===== src/rtl/seq_alu.sv =====
// ----------------------------------------------------------------------------
// seq_alu
//
// Multi-cycle execute-stage ALU. Operands and control are registered on an
// accepted Start. The ALU keeps its own NZCV flag register and applies an
// ARM-style condition check before it executes. MUL is an iterative shift-add
// multiplier that handles one multiplier bit per cycle. Every other operation
// completes one cycle after it is accepted.
//
// Parameters
//   WIDTH     datapath width (>= 8, power of two)
//   FLAG_RST  reset value of the NZCV register, ordered {N,Z,C,V}
//
// Ports
//   Clk       clock, rising edge
//   Reset     synchronous, active-high reset
//   Start     issue request, accepted only while Busy=0
//   OpCode    operation select
//   Cond      condition code, checked against the flags when Start is accepted
//   S         1 = write flags (CMP always writes them)
//   Reg1      operand A
//   Reg2      operand B, also the shift source
//   IV        16-bit immediate; its low bits are the shift amount
//   Result    registered result
//   Flag      registered NZCV
//   Busy      high while a multiply is in progress
//   Done      one-cycle completion pulse
//   Executed  qualifies Done: 1 = condition passed and the op ran
// ----------------------------------------------------------------------------
module seq_alu #(
  parameter int unsigned WIDTH    = 32,
  parameter logic [3:0]  FLAG_RST = 4'b0000
) (
  input  logic             Clk,
  input  logic             Reset,
  input  logic             Start,
  input  logic [3:0]       OpCode,
  input  logic [3:0]       Cond,
  input  logic             S,
  input  logic [WIDTH-1:0] Reg1,
  input  logic [WIDTH-1:0] Reg2,
  input  logic [15:0]      IV,
  output logic [WIDTH-1:0] Result,
  output logic [3:0]       Flag,
  output logic             Busy,
  output logic             Done,
  output logic             Executed
);

  localparam int unsigned SHW = $clog2(WIDTH);
  localparam int unsigned MSB = WIDTH - 1;

  localparam logic [3:0] OP_ADD  = 4'h0;
  localparam logic [3:0] OP_SUB  = 4'h1;
  localparam logic [3:0] OP_MUL  = 4'h2;
  localparam logic [3:0] OP_ORR  = 4'h3;
  localparam logic [3:0] OP_AND  = 4'h4;
  localparam logic [3:0] OP_XOR  = 4'h5;
  localparam logic [3:0] OP_MOVI = 4'h6;
  localparam logic [3:0] OP_MOVB = 4'h7;
  localparam logic [3:0] OP_LSR  = 4'h8;
  localparam logic [3:0] OP_LSL  = 4'h9;
  localparam logic [3:0] OP_ROR  = 4'hA;
  localparam logic [3:0] OP_CMP  = 4'hB;

  typedef enum logic [1:0] {
    IDLE,
    EXEC,
    MUL
  } state_t;

  state_t state;

  // Captured request
  logic [3:0]       op_q;
  logic             s_q;
  logic             pass_q;
  logic [WIDTH-1:0] a_q;
  logic [WIDTH-1:0] b_q;
  logic [15:0]      iv_q;

  // Multiplier datapath
  logic [WIDTH-1:0] acc;
  logic [WIDTH-1:0] mcand;
  logic [WIDTH-1:0] mplier;
  logic [SHW-1:0]   step_cnt;
  logic [WIDTH-1:0] acc_next;
  logic [3:0]       mul_flag;

  // Single-cycle execute datapath
  logic [SHW-1:0]   sh;
  logic [SHW-1:0]   sh_m1;
  logic [SHW-1:0]   sh_neg;
  logic [WIDTH:0]   sum;
  logic [WIDTH:0]   diff;
  logic [WIDTH-1:0] calc;
  logic             wr_res;
  logic             wr_flag;
  logic             c_new;
  logic             v_new;
  logic [WIDTH-1:0] exec_res;
  logic [3:0]       exec_flag;

  // Issue control
  logic [3:0]       flag_fwd;
  logic             start_pass;
  logic             accept;

  // ARM condition table. Flags are ordered {N,Z,C,V}.
  function automatic logic cond_ok(input logic [3:0] cc, input logic [3:0] f);
    logic n, z, c, v;
    n = f[3];
    z = f[2];
    c = f[1];
    v = f[0];
    case (cc)
      4'h0:    cond_ok = z;
      4'h1:    cond_ok = !z;
      4'h2:    cond_ok = c;
      4'h3:    cond_ok = !c;
      4'h4:    cond_ok = n;
      4'h5:    cond_ok = !n;
      4'h6:    cond_ok = v;
      4'h7:    cond_ok = !v;
      4'h8:    cond_ok = c && !z;
      4'h9:    cond_ok = !c || z;
      4'hA:    cond_ok = (n == v);
      4'hB:    cond_ok = (n != v);
      4'hC:    cond_ok = !z && (n == v);
      4'hD:    cond_ok = z || (n != v);
      default: cond_ok = 1'b1;
    endcase
  endfunction

  // Single-cycle execute. This block computes the result and flags that the
  // captured op writes at the end of its EXEC cycle. A failed condition or a
  // reserved opcode leaves Result and Flag as they are.
  // sh_neg is (WIDTH - sh) modulo WIDTH. It is the bit index that an LSL
  // shifts out last, and it is the left-shift half of a rotate. When sh = 0
  // it is 0, so the rotate collapses to the source value.
  always_comb begin
    sh      = iv_q[SHW-1:0];
    sh_m1   = sh - SHW'(1);
    sh_neg  = '0 - sh;
    sum     = {1'b0, a_q} + {1'b0, b_q};
    diff    = {1'b0, a_q} - {1'b0, b_q};
    calc    = Result;
    wr_res  = 1'b0;
    wr_flag = s_q;
    c_new   = Flag[1];
    v_new   = Flag[0];
    case (op_q)
      OP_ADD: begin
        calc   = sum[WIDTH-1:0];
        wr_res = 1'b1;
        c_new  = sum[WIDTH];
        v_new  = (a_q[MSB] == b_q[MSB]) && (sum[MSB] != a_q[MSB]);
      end
      OP_SUB, OP_CMP: begin
        calc    = diff[WIDTH-1:0];
        wr_res  = (op_q == OP_SUB);
        wr_flag = s_q || (op_q == OP_CMP);
        c_new   = !diff[WIDTH];
        v_new   = (a_q[MSB] != b_q[MSB]) && (diff[MSB] != a_q[MSB]);
      end
      OP_ORR: begin
        calc   = a_q | b_q;
        wr_res = 1'b1;
      end
      OP_AND: begin
        calc   = a_q & b_q;
        wr_res = 1'b1;
      end
      OP_XOR: begin
        calc   = a_q ^ b_q;
        wr_res = 1'b1;
      end
      OP_MOVI: begin
        calc   = WIDTH'(iv_q);
        wr_res = 1'b1;
      end
      OP_MOVB: begin
        calc   = b_q;
        wr_res = 1'b1;
      end
      OP_LSR: begin
        calc   = b_q >> sh;
        wr_res = 1'b1;
        if (sh != '0) begin
          c_new = b_q[sh_m1];
        end
      end
      OP_LSL: begin
        calc   = b_q << sh;
        wr_res = 1'b1;
        if (sh != '0) begin
          c_new = b_q[sh_neg];
        end
      end
      OP_ROR: begin
        calc   = (b_q >> sh) | (b_q << sh_neg);
        wr_res = 1'b1;
        if (sh != '0) begin
          c_new = b_q[sh_m1];
        end
      end
      default: begin
        wr_flag = 1'b0;
      end
    endcase
    exec_res  = (wr_res && pass_q) ? calc : Result;
    exec_flag = (wr_flag && pass_q) ? {calc[MSB], (calc == '0), c_new, v_new} : Flag;
  end

  // One shift-add step. The accumulator is WIDTH bits wide, so the final
  // value is the product modulo 2^WIDTH. MUL writes only N and Z.
  always_comb begin
    acc_next = mplier[0] ? (acc + mcand) : acc;
    mul_flag = s_q ? {acc_next[MSB], (acc_next == '0), Flag[1:0]} : Flag;
  end

  // A request can be accepted during the EXEC cycle of the previous op. Its
  // condition is therefore judged against the flags that the previous op is
  // about to write, which keeps back-to-back ops in program order.
  always_comb begin
    flag_fwd   = (state == EXEC) ? exec_flag : Flag;
    start_pass = cond_ok(Cond, flag_fwd);
    accept     = Start && !Busy;
  end

  // Control FSM and all architectural registers. An accepted Start in the
  // same cycle as an EXEC completion overrides the return to IDLE, so
  // single-cycle ops can issue every cycle.
  always_ff @(posedge Clk) begin
    if (Reset) begin
      state    <= IDLE;
      Result   <= '0;
      Flag     <= FLAG_RST;
      Busy     <= 1'b0;
      Done     <= 1'b0;
      Executed <= 1'b0;
      step_cnt <= '0;
      op_q     <= '0;
      s_q      <= 1'b0;
      pass_q   <= 1'b0;
      a_q      <= '0;
      b_q      <= '0;
      iv_q     <= '0;
      acc      <= '0;
      mcand    <= '0;
      mplier   <= '0;
    end else begin
      Done     <= 1'b0;
      Executed <= 1'b0;
      case (state)
        EXEC: begin
          Result   <= exec_res;
          Flag     <= exec_flag;
          Done     <= 1'b1;
          Executed <= pass_q;
          state    <= IDLE;
        end
        MUL: begin
          acc      <= acc_next;
          mcand    <= mcand << 1;
          mplier   <= mplier >> 1;
          step_cnt <= step_cnt + SHW'(1);
          if (step_cnt == SHW'(WIDTH - 1)) begin
            Result   <= acc_next;
            Flag     <= mul_flag;
            Done     <= 1'b1;
            Executed <= 1'b1;
            Busy     <= 1'b0;
            step_cnt <= '0;
            state    <= IDLE;
          end
        end
        default: begin
        end
      endcase

      if (accept) begin
        op_q   <= OpCode;
        s_q    <= S;
        pass_q <= start_pass;
        a_q    <= Reg1;
        b_q    <= Reg2;
        iv_q   <= IV;
        // A multiply whose condition fails takes the single-cycle path and
        // only reports Executed=0.
        if ((OpCode == OP_MUL) && start_pass) begin
          state    <= MUL;
          Busy     <= 1'b1;
          acc      <= '0;
          mcand    <= Reg1;
          mplier   <= Reg2;
          step_cnt <= '0;
        end else begin
          state <= EXEC;
        end
      end
    end
  end

endmodule


===== config.mk =====
export PLATFORM = asap7
export DESIGN_NAME = seq_alu
export DESIGN_NICKNAME = d
export VERILOG_FILES = /design/src/rtl/seq_alu.sv
export SDC_FILE = /design/constraint.sdc
export NUM_CORES = 1
export LEC_CHECK = 0
export BUFFER_PORTS_ARGS = -buffer_cell BUFx2_ASAP7_75t_R
export CORE_UTILIZATION = 50
export CORNER = TC
export CTS_BUF_LIST = BUFx16f_ASAP7_75t_R
export DETAILED_ROUTE_END_ITERATION = 10
export GPL_TIMING_DRIVEN = 0
export PLACE_DENSITY = 0.69
export REMOVE_ABC_BUFFERS = 1
export SLEW_MARGIN = 20
export SYNTH_ARGS = -nofsm -noshare
export SYNTH_HDL_FRONTEND = slang
export SYNTH_SLANG_ARGS = --single-unit

===== constraint.sdc =====
# times in ps, capacitances in fF
create_clock -name Clk -period 1350 [get_ports Clk]
set_input_delay 202.5 -clock Clk [delete_from_list [all_inputs] [get_ports Clk]]
set_output_delay 202.5 -clock Clk [all_outputs]
set_load 2 [all_outputs]

==> results.yml, run 1 <==
floorplanning:
  floorplan.initialDensity: 0.5057
  dieWidth_um: 30.05
  fp.dieH_um: 30.05
  row_count: 103
  dieArea_um2: 902.9
  ios: 131
  coreArea_um2: 777.9
run_status:
  status: "finished, final reports clean"
drt:
  via_per_inst: 9.658
  ant_nets: 0
  wl_per_cell_um: 3.459
  drc_errors: 0
  vias: 34660
  wl_um: 12420
  drt-initial-drc-count: 1009
  dr.pass1.iters: 4
clocking:
  clk_pin_slew_worst_paths_ps: 16
  clockBufferDepth: 3
  cts_root_buffer: "BUFx16f"
  cts.sinks: 228
  cts_max_level: 1
  cts_made_buffers: 15
  cts_tree: "built"
  post_cts.resized_instances: 0
  clk_latency_ps: 74
  post_cts.repair.setup_buffers: 0
  cts_hold_buf: 0
timing:
  final_hold_viol_count: 0
  maxSlewViolCount: 0
  min_period_ps: 1219
  slew_headroom: 0.1765
  finalSetupViolations: 0
  timing.final.crit_share: 0.9029
  grt_setup_unrepaired: "no"
  whs_ps: 58.81
  max_freq_ghz: 0.8204
  skew_ps: 8.798
  tightest_slew_ps: 263.5
cells_and_area:
  nets: 3421
  stdcell_count: 3589
  finalCoreUtilization: 0.5201
  fillers: 4295
  insertedDiodeCount: 0
  area_growth_pct: 2.843
  drive_gt1_frac: 0.4827
global_route:
  use_m2: 0.3694
  grt_overflow: 0
  grt_max_degree: 71
  grt_pass1_vias: 28550
  grt_use_total: 0.1575
  grt_pass1_wl_um: 17620
  grt-busiest-layer: "M2"
  grt_util_m3: 0.3101
  m4_usage: 0.06217
place:
  place_inst: 3564
  gp_congestion: 0.7096
  portBuffers: 130
  dp_hpwl_um: 9629
worst_hold_path:
  min_path_cells: 1
  hold_path.class: "flop to flop"
logic_synthesis:
  syn_inst: 3444
  ys_seq_area_frac: 0.1690
  synth_seq_cells: 228
  async_flop_share: 0
  avgSynthCellArea_um2: 0.1142
  yosysWarnings: 1
  synthesis.area_um2: 393.4
  synth.distinct_cells: 51
  synth_flop_cell: "DFFHQNx1"
setup_path:
  arrival_ps: 1276
  worst-endpoint-required_ps: 1407
  cp-end-kind: "flop"
  crit_top_cell: "BUFx6f"
  r2r_cells: 21
  crit_path_max_incr_delay_ps: 141
  crit_slowest_cell: "DFFHQNx1"
  crit_path_cell_trace: "INVx1 -> AND3x1 -> AND3x1 -> NAND2x1 -> OA211x2 -> OA33x2 -> AND4x1 -> AND5x1 -> AND5x1 -> AND5x1 -> AO32x2 -> NOR3x1 -> OR4x1 -> BUFx6f -> BUFx6f -> OAI21x1 -> BUFx6f -> BUFx6f -> BUFx6f -> BUFx6f -> AO21x1"
  startpoint_type: "flop"
  cp_max_fo: 22
  crit_type: "flop to flop"
power_and_ir_drop:
  peakVddDrop_v: 0.0008561
  power.density_nw_per_um2: 1806
  p_leak_uw: 0.4042
run:
  drv_cap: 0
state kept, by name, indices dropped and copies added (netlist names):
name / flops
Result: 32
a_q: 32
acc: 32
b_q: 32
mcand: 32
mplier: 32
iv_q: 16
step_cnt: 5
Flag: 4
op_q: 4
state: 2
Busy: 1
Done: 1
Executed: 1
pass_q: 1
s_q: 1
worst max-delay path: cells and delay by family (launching register included):
family	cells	cell delay, ps
AO/OA/AOI/OAI	5	181
buffers and inverters	7	313
flip-flops	1	141
AND/OR/NAND/NOR	9	510
cell usage after synthesis (48+ instances only):
library cell / count / area share
AND2x2: 239 / 0.053
AND3x1: 98 / 0.022
AO21x1: 281 / 0.062
AOI211x1: 48 / 0.021
AOI21x1: 50 / 0.015
BUFx2: 296 / 0.055
DFFHQNx1: 228 / 0.17
INVx1: 213 / 0.024
MAJx2: 53 / 0.018
NAND2x1: 200 / 0.044
NOR2x1: 99 / 0.022
OA211x2: 395 / 0.12
OA21x2: 209 / 0.054
OAI21x1: 80 / 0.024
OR2x2: 210 / 0.047
OR3x1: 165 / 0.037
XNOR2x2: 122 / 0.050
XOR2x2: 51 / 0.021
layout make-up:
cell class                 count  area, um^2  share of cell area
inverter                     218       9.754             0.02411
multi-input combinational   2667       291.4              0.7203
sequential                   228       66.62              0.1647
tap                          258       7.523             0.01860
clock buffer                  16       5.132             0.01269
timing repair buffer         195       23.71             0.05860
clock inverter                 7      0.4374            0.001081
per-stage QoR:
| stage | setup TNS, ps | instance area [um^2] | total power (uW) | worst slack [ps] |
|---|---|---|---|---|
| finish | 0 | 404.6 | 730.8 | 131.1 |
| global route | 0 | 404.6 | 743.1 | 139.2 |
| CTS | 0 | 404.3 | 721.8 | 192.1 |
| detailed placement | 0 | 398.7 | 566.4 | 195.1 |
| global placement | -95057 | 384.5 | 564.3 | -952.9 |
| floorplan | -40089 | 367.5 | 500.2 | -403.9 |
cell usage in the layout, fill, tap and decap left out, types with 99 or more instances in the layout:
cell type and count:
AND2x2 239, AO21x1 281, BUFx2 130, DFFHQNx1 222, INVx1 209, NAND2x1 200
NOR2x1 99, OA211x2 395, OA21x2 209, OR2x2 210, OR3x1 165, XNOR2x2 122
routing by layer:
layer | share of wire | vias to the layer above | wire (um)
M1 | - | 12200 | -
M2 | 0.35 | 18960 | 4340
M3 | 0.46 | 3196 | 5756
M4 | 0.16 | 280 | 1946
M5 | 0.027 | 26 | 340
M6 | 0.0023 | 2 | 29
M7 | 0.00024 | - | 3
kinds of logic after synthesis:
| group | Yosys count | share of synthesized area |
|---|---|---|
| AOI/OAI and AO/OA | 1282 | 0.3825 |
| xor gates and xnor gates | 175 | 0.07142 |
| adders and majority gates | 57 | 0.01976 |
| buffers and inverters | 549 | 0.09025 |
| DFF | 228 | 0.1690 |
| and+or+nand+nor | 1153 | 0.2670 |
power by group:
| group | switching (uW) | internal (uW) | leakage [uW] |
|---|---|---|---|
| registers | 24.7 | 211 | 0.0512 |
| clock network | 76.9 | 83.3 | 0.00859 |
| logic | 177 | 158 | 0.344 |
path summary, 6_finish.rpt:
check                   from         end  slack [ps]
hold / removal    Result[23]  Result[23]          59
setup / recovery     op_q[3]  mplier[25]         131
hold reg to reg   Result[23]  Result[23]          59
setup reg to reg     op_q[3]  mplier[25]         131
Note: power is estimated with default switching activity, not from simulation.
==> inputs of run 2 (changes only) <==
- CELL_PAD_IN_SITES_DETAIL_PLACEMENT: not set -> 0
- CELL_PAD_IN_SITES_GLOBAL_PLACEMENT: not set -> 2
- CORE_UTILIZATION: 50 -> 44
- CTS_CLUSTER_SIZE: not set -> 20
- PLACE_DENSITY: 0.69 -> not set
- PLACE_DENSITY_LB_ADDON: not set -> 0.1
==> run 2 against run 1 <==
Design area rose by 0.78%. Cell count rose by 0.89%. Via count up 0.55%. Combinational power is 2% higher. Critical path depth grew 1. Clock-buffer cell count increased by 1. Critical path type unchanged.
==> results.yml, run 2 (same netlist as run 1, synthesis figures left out) <==
run_status:
  status: "finished, final reports clean"
setup_path:
  worst-endpoint-required_ps: 1409
  cp_max_fo: 22
  rr_startpoint: "op_q[3]"
  rrSetupSlack_ps: 91
  startpoint_type: "flop"
  crit_top_cell: "BUFx6f"
  crit_type: "flop to flop"
  cp_top_family: "simple AND/OR/NAND/NOR gates"
  arrival_ps: 1318
  crit_path_cell_trace: "INVx1 -> AND3x1 -> AND3x1 -> NAND2x1 -> OA211x2 -> OA33x2 -> AND4x1 -> AND5x1 -> AND5x1 -> AND5x1 -> AO32x2 -> NOR3x1 -> OR4x1 -> BUFx6f -> BUFx6f -> OAI21x1 -> BUFx6f -> BUFx6f -> BUFx6f -> BUFx6f -> BUFx6f -> AO21x1"
  crit_buf_inv: 8
  r2r-end: "mplier[23]"
  critPathLaunch: "op_q[3]"
  cp-end-kind: "flop"
  r2r_cells: 22
  crit_path_max_incr_delay_ps: 140
  crit_slowest_cell: "DFFHQNx1"
drt:
  wl_per_cell_um: 3.852
  vias: 34850
  wl_um: 13950
  ant_nets: 0
  via_per_inst: 9.625
  dr.pass1.iters: 4
  drc_errors: 0
  drt-initial-drc-count: 906
place:
  portBuffers: 130
  post-place-ws_ps: 152.1
  gp_congestion: 0.6798
  place_inst: 3588
  dp_hpwl_um: 10920
floorplanning:
  dieArea_um2: 1018
  coreArea_um2: 886.9
  floorplan.initialDensity: 0.4435
  ios: 131
  row_count: 110
  fp.dieH_um: 31.90
  dieWidth_um: 31.90
timing:
  setup_ws_ps: 90.99
  skew_ps: 10.37
  min_period_ps: 1259
  finalSetupViolations: 0
  timing.final.crit_share: 0.9326
  tightest_slew_ps: 250.1
  final_hold_viol_count: 0
  max_freq_ghz: 0.7943
  slew_headroom: 0.2186
  maxSlewViolCount: 0
  grt_setup_unrepaired: "no"
cells_and_area:
  layout_common_cells: "OA211x2, AO21x1, AND2x2, DFFHQNx1, INVx1"
  finalCoreUtilization: 0.4597
  area_growth_pct: 3.647
  layout_commonest_cell: "OA211x2"
  drive_gt1_frac: 0.4837
  nets: 3432
  insertedDiodeCount: 0
  stdcell_count: 3621
global_route:
  grt_pass1_wl_um: 19330
  grt_pass1_vias: 29200
  grt_overflow: 0
  grt_use_total: 0.1577
  grt_max_degree: 67
clocking:
  clk_latency_ps: 76
  post_cts.repair.setup_buffers: 0
  clockBufferDepth: 3
  cts_root_buffer: "BUFx16f"
  cts_made_buffers: 16
  post_cts.resized_instances: 0
  clk_pin_slew_worst_paths_ps: 17
  cts_tree: "built"
  cts_max_level: 1
  cts_hold_buf: 0
  cts.sinks: 228
power_and_ir_drop:
  p_leak_uw: 0.4093
  peakVddDrop_v: 0.0008284
  power.density_nw_per_um2: 1837
  p_total_uw: 749.1
worst_hold_path:
  hold_path_end: "Result[16]"
  min_from: "Result[16]"
  hold_path.class: "flop to flop"
  min_path_cells: 1
run:
  drv_cap: 0
[run 2: cell count changes in the layout (fill, tap and decap cells not counted), sizes merged]
cell / before / now
INV: 225 / 227
BUF: 211 / 222
CKINVDC: 0 / 1
[run 2: stage by stage]
stage               area (um^2)  hold slack, ps  TNS, ps
global route              407.7           59.64        0
finish                    407.7           58.49        0
CTS                       406.8           59.02        0
detailed placement        400.5           58.11        0
global placement          385.0           57.89   -98000
floorplan                 367.5           55.75   -40089
[run 2: cell type report]
class	count	area [um^2]
repair buffers	205	25.60
well taps	276	8.048
clock buffers	17	5.453
inverters	218	9.739
multi-input cells	2667	291.4
clock inverters	10	0.8748
fillers	4820	479.2
flip-flops and latches	228	66.62
[run 2: power by group]
group,internal [uW],switching (uW)
sequential,211,23.6
clock,89.2,82.7
combinational,159,184
total,459,290
[run 2: worst reg2reg max path: stages, from the launching register on]
cell and delay [ps]:
DFFHQNx1 140, INVx1 147, AND3x1 103, AND3x1 96, NAND2x1 66, OA211x2 44
OA33x2 28, AND4x1 39, AND5x1 43, AND5x1 51, AND5x1 51, AO32x2 39
NOR3x1 19, OR4x1 78, BUFx6f 45, BUFx6f 37, OAI21x1 39, BUFx6f 33
BUFx6f 27, BUFx6f 28, BUFx6f 34, BUFx6f 31, AO21x1 28
[run 2: metal layers]
| layer | vias to the layer above | GRT usage | wire [um] |
|---|---|---|---|
| M5 | 4 | 0.02513 | 357 |
| M3 | 2746 | 0.3227 | 6725 |
| M2 | 19640 | 0.3771 | 5359 |
| M4 | 235 | 0.03874 | 1499 |
| M7 | - | 0 | 0 |
| M6 | 2 | 0 | 5 |
| M1 | 12230 | - | - |
[run 2: how the worst max path moves through the flow]
stage                              to  slack [ps]  depth (start not counted)
after detailed placement   mplier[26]         152                         22
after global placement        acc[28]        -979                         15
final                      mplier[23]          91                         22
after floorplan           step_cnt[1]        -404                         15
after global routing       mplier[29]          94                         22
after CTS                  mplier[26]         152                         22
==> inputs of run 3 (changes only) <==
- CORE_UTILIZATION: 44 -> 41
- clock period: 1350 -> 1428 ps (I/O delays scaled with it)
==> run 3 against run 2 <==
Clock power is essentially flat. Design area rose by 0.31%. Register-to-register slack better by 100 ps. Hold slack improved by 0.093 ps. Wire length is 1.8% higher. Non-clock buffer count stayed put. Maximum frequency grew 2.1%. Cell count is 0.36% higher. Critical endpoint unchanged. Core utilization fell by 3.0 points. Sequential power is 5% lower. First-iteration DRC count rose by 7.5%.
==> results.yml, run 3 (same netlist as run 1, synthesis figures left out) <==
place:
  place_inst: 3598
  dp_hpwl_um: 11160
  portBuffers: 130
  gp_congestion: 0.6696
timing:
  tightest_slew_ps: 254.3
  finalSetupViolations: 0
  final_hold_viol_count: 0
  min_period_ps: 1233
  max_freq_ghz: 0.8112
  maxSlewViolCount: 0
  slew_headroom: 0.2052
  skew_ps: 13.47
  timing.final.crit_share: 0.8632
  grt_setup_unrepaired: "no"
power_and_ir_drop:
  p_int_uw: 440.2
  peakVddDrop_v: 0.0008728
  p_clk_frac: 0.241
  power.density_nw_per_um2: 1761
  seqPwrFrac: 0.309
  p_leak_uw: 0.4095
  p_sw_frac: 0.3883
  comb_power_share: 0.450
  p_sw_uw: 279.7
worst_hold_path:
  min_path_cells: 1
  hold_path.class: "flop to flop"
clocking:
  cts.sinks: 228
  post_cts.resized_instances: 0
  clk_latency_ps: 81
  cts_hold_buf: 0
  post_cts.repair.setup_buffers: 0
  cts_tree: "built"
  clockBufferDepth: 3
  clk_pin_slew_worst_paths_ps: 16
  cts_made_buffers: 17
  cts_root_buffer: "BUFx16f"
  cts_max_level: 1
setup_path:
  arrival_ps: 1294
  rrSetupSlack_ps: 195
  cp-endpoint: "mplier[23]"
  worst-endpoint-required_ps: 1489
  cp_max_fo: 22
  cp-end-kind: "flop"
  startpoint_type: "flop"
  r2r_cells: 20
  rr_startpoint: "op_q[3]"
  crit_type: "flop to flop"
  critPathLaunch: "op_q[3]"
  r2r-end: "mplier[23]"
drt:
  via_per_inst: 9.562
  wl_um: 14210
  vias: 34750
  drc_errors: 0
  ant_nets: 0
  wl_per_cell_um: 3.909
  dr.pass1.iters: 4
  drt-initial-drc-count: 974
cells_and_area:
  finalCoreUtilization: 0.4294
  layout_commonest_cell: "OA211x2"
  drive_gt1_frac: 0.4851
  area_growth_pct: 3.970
  layout_common_cells: "OA211x2, AO21x1, AND2x2, DFFHQNx1"
  nets: 3433
  stdcell_count: 3634
  insertedDiodeCount: 0
global_route:
  grt_max_degree: 59
  grt_pass1_vias: 29160
  grt_pass1_wl_um: 19570
  grt_use_total: 0.1496
  grt_overflow: 0
floorplanning:
  row_count: 114
  dieWidth_um: 32.97
  dieArea_um2: 1087
  coreArea_um2: 952.4
  floorplan.initialDensity: 0.4130
  fp.dieH_um: 32.97
  ios: 131
run:
  drv_cap: 0
run_status:
  status: "finished, final reports clean"
-- run 3: changes by cell type in the layout (fill, tap and decap cells not counted), sizes merged --
cell and delta:
CKINVDC +2, BUF +1
-- run 3: cell type report --
class | instances | area, um^2
multi-input combinational | 2667 | 291.4
clock inverter | 12 | 1.648
timing repair buffer | 205 | 25.49
sequential | 228 | 66.62
clock buffer | 18 | 5.774
inverter | 218 | 9.739
fill | 5093 | 543.4
tap | 286 | 8.340
-- run 3: per-layer routing --
layer / up-vias / wire length, um / share of wire / track usage
M6: 0 / 0 / 0 / 0
M1: 12230 / - / - / -
M4: 227 / 1500 / 0.11 / 0.04237
M2: 19690 / 5514 / 0.39 / 0.3538
M3: 2601 / 6691 / 0.47 / 0.2983
M7: - / 0 / 0 / 0
M5: 0 / 499 / 0.035 / 0.03323
-- run 3: worst min path at each step --
stage | slack, ps | from | endpoint
after floorplan | 56 | Result[16] | Result[16]
after detailed placement | 58 | Result[18] | Result[18]
final | 59 | Result[17] | Result[17]
after global routing | 60 | Result[17] | Result[17]
after CTS | 59 | Result[17] | Result[17]
after global placement | 58 | Result[16] | Result[16]
-- run 3: critical path, stage by stage (launching register included) --
cell	delay, ps
DFFHQNx1	142
INVx1	136
AND3x1	89
AND3x1	93
NAND2x1	64
OA211x2	44
OA33x2	27
AND4x1	36
AND5x1	41
AND5x1	51
AND5x1	51
AO32x2	39
NOR3x1	18
OR4x1	81
BUFx6f	42
BUFx6f	28
OAI21x1	58
BUFx6f	41
BUFx6f	29
BUFx6f	25
AO21x1	22
-- run 3: power by group through the flow --
stage	Clock, uW	Combinational [uW]	Sequential (uW)
2_1_floorplan	0	247	226
3_3_place_gp	0	308	234
6_report	174	324	223
4_1_cts	175	317	223
5_1_grt	180	332	223
3_5_place_dp	0	316	229
-- run 3: per-stage QoR --
step	instance area (um^2)	total power, uW	setup TNS [ps]	hold slack (ps)	setup WS [ps]
floorplan	367.5	472.9	-31899	55.75	-325.9
global placement	385.3	542.1	-91061	57.96	-915.0
detailed placement	400.7	544.5	0	57.83	243.5
CTS	408.1	715.1	0	59.04	241.4
global route	409.0	734.9	0	59.64	184.7
finish	409.0	720.4	0	58.58	195.3
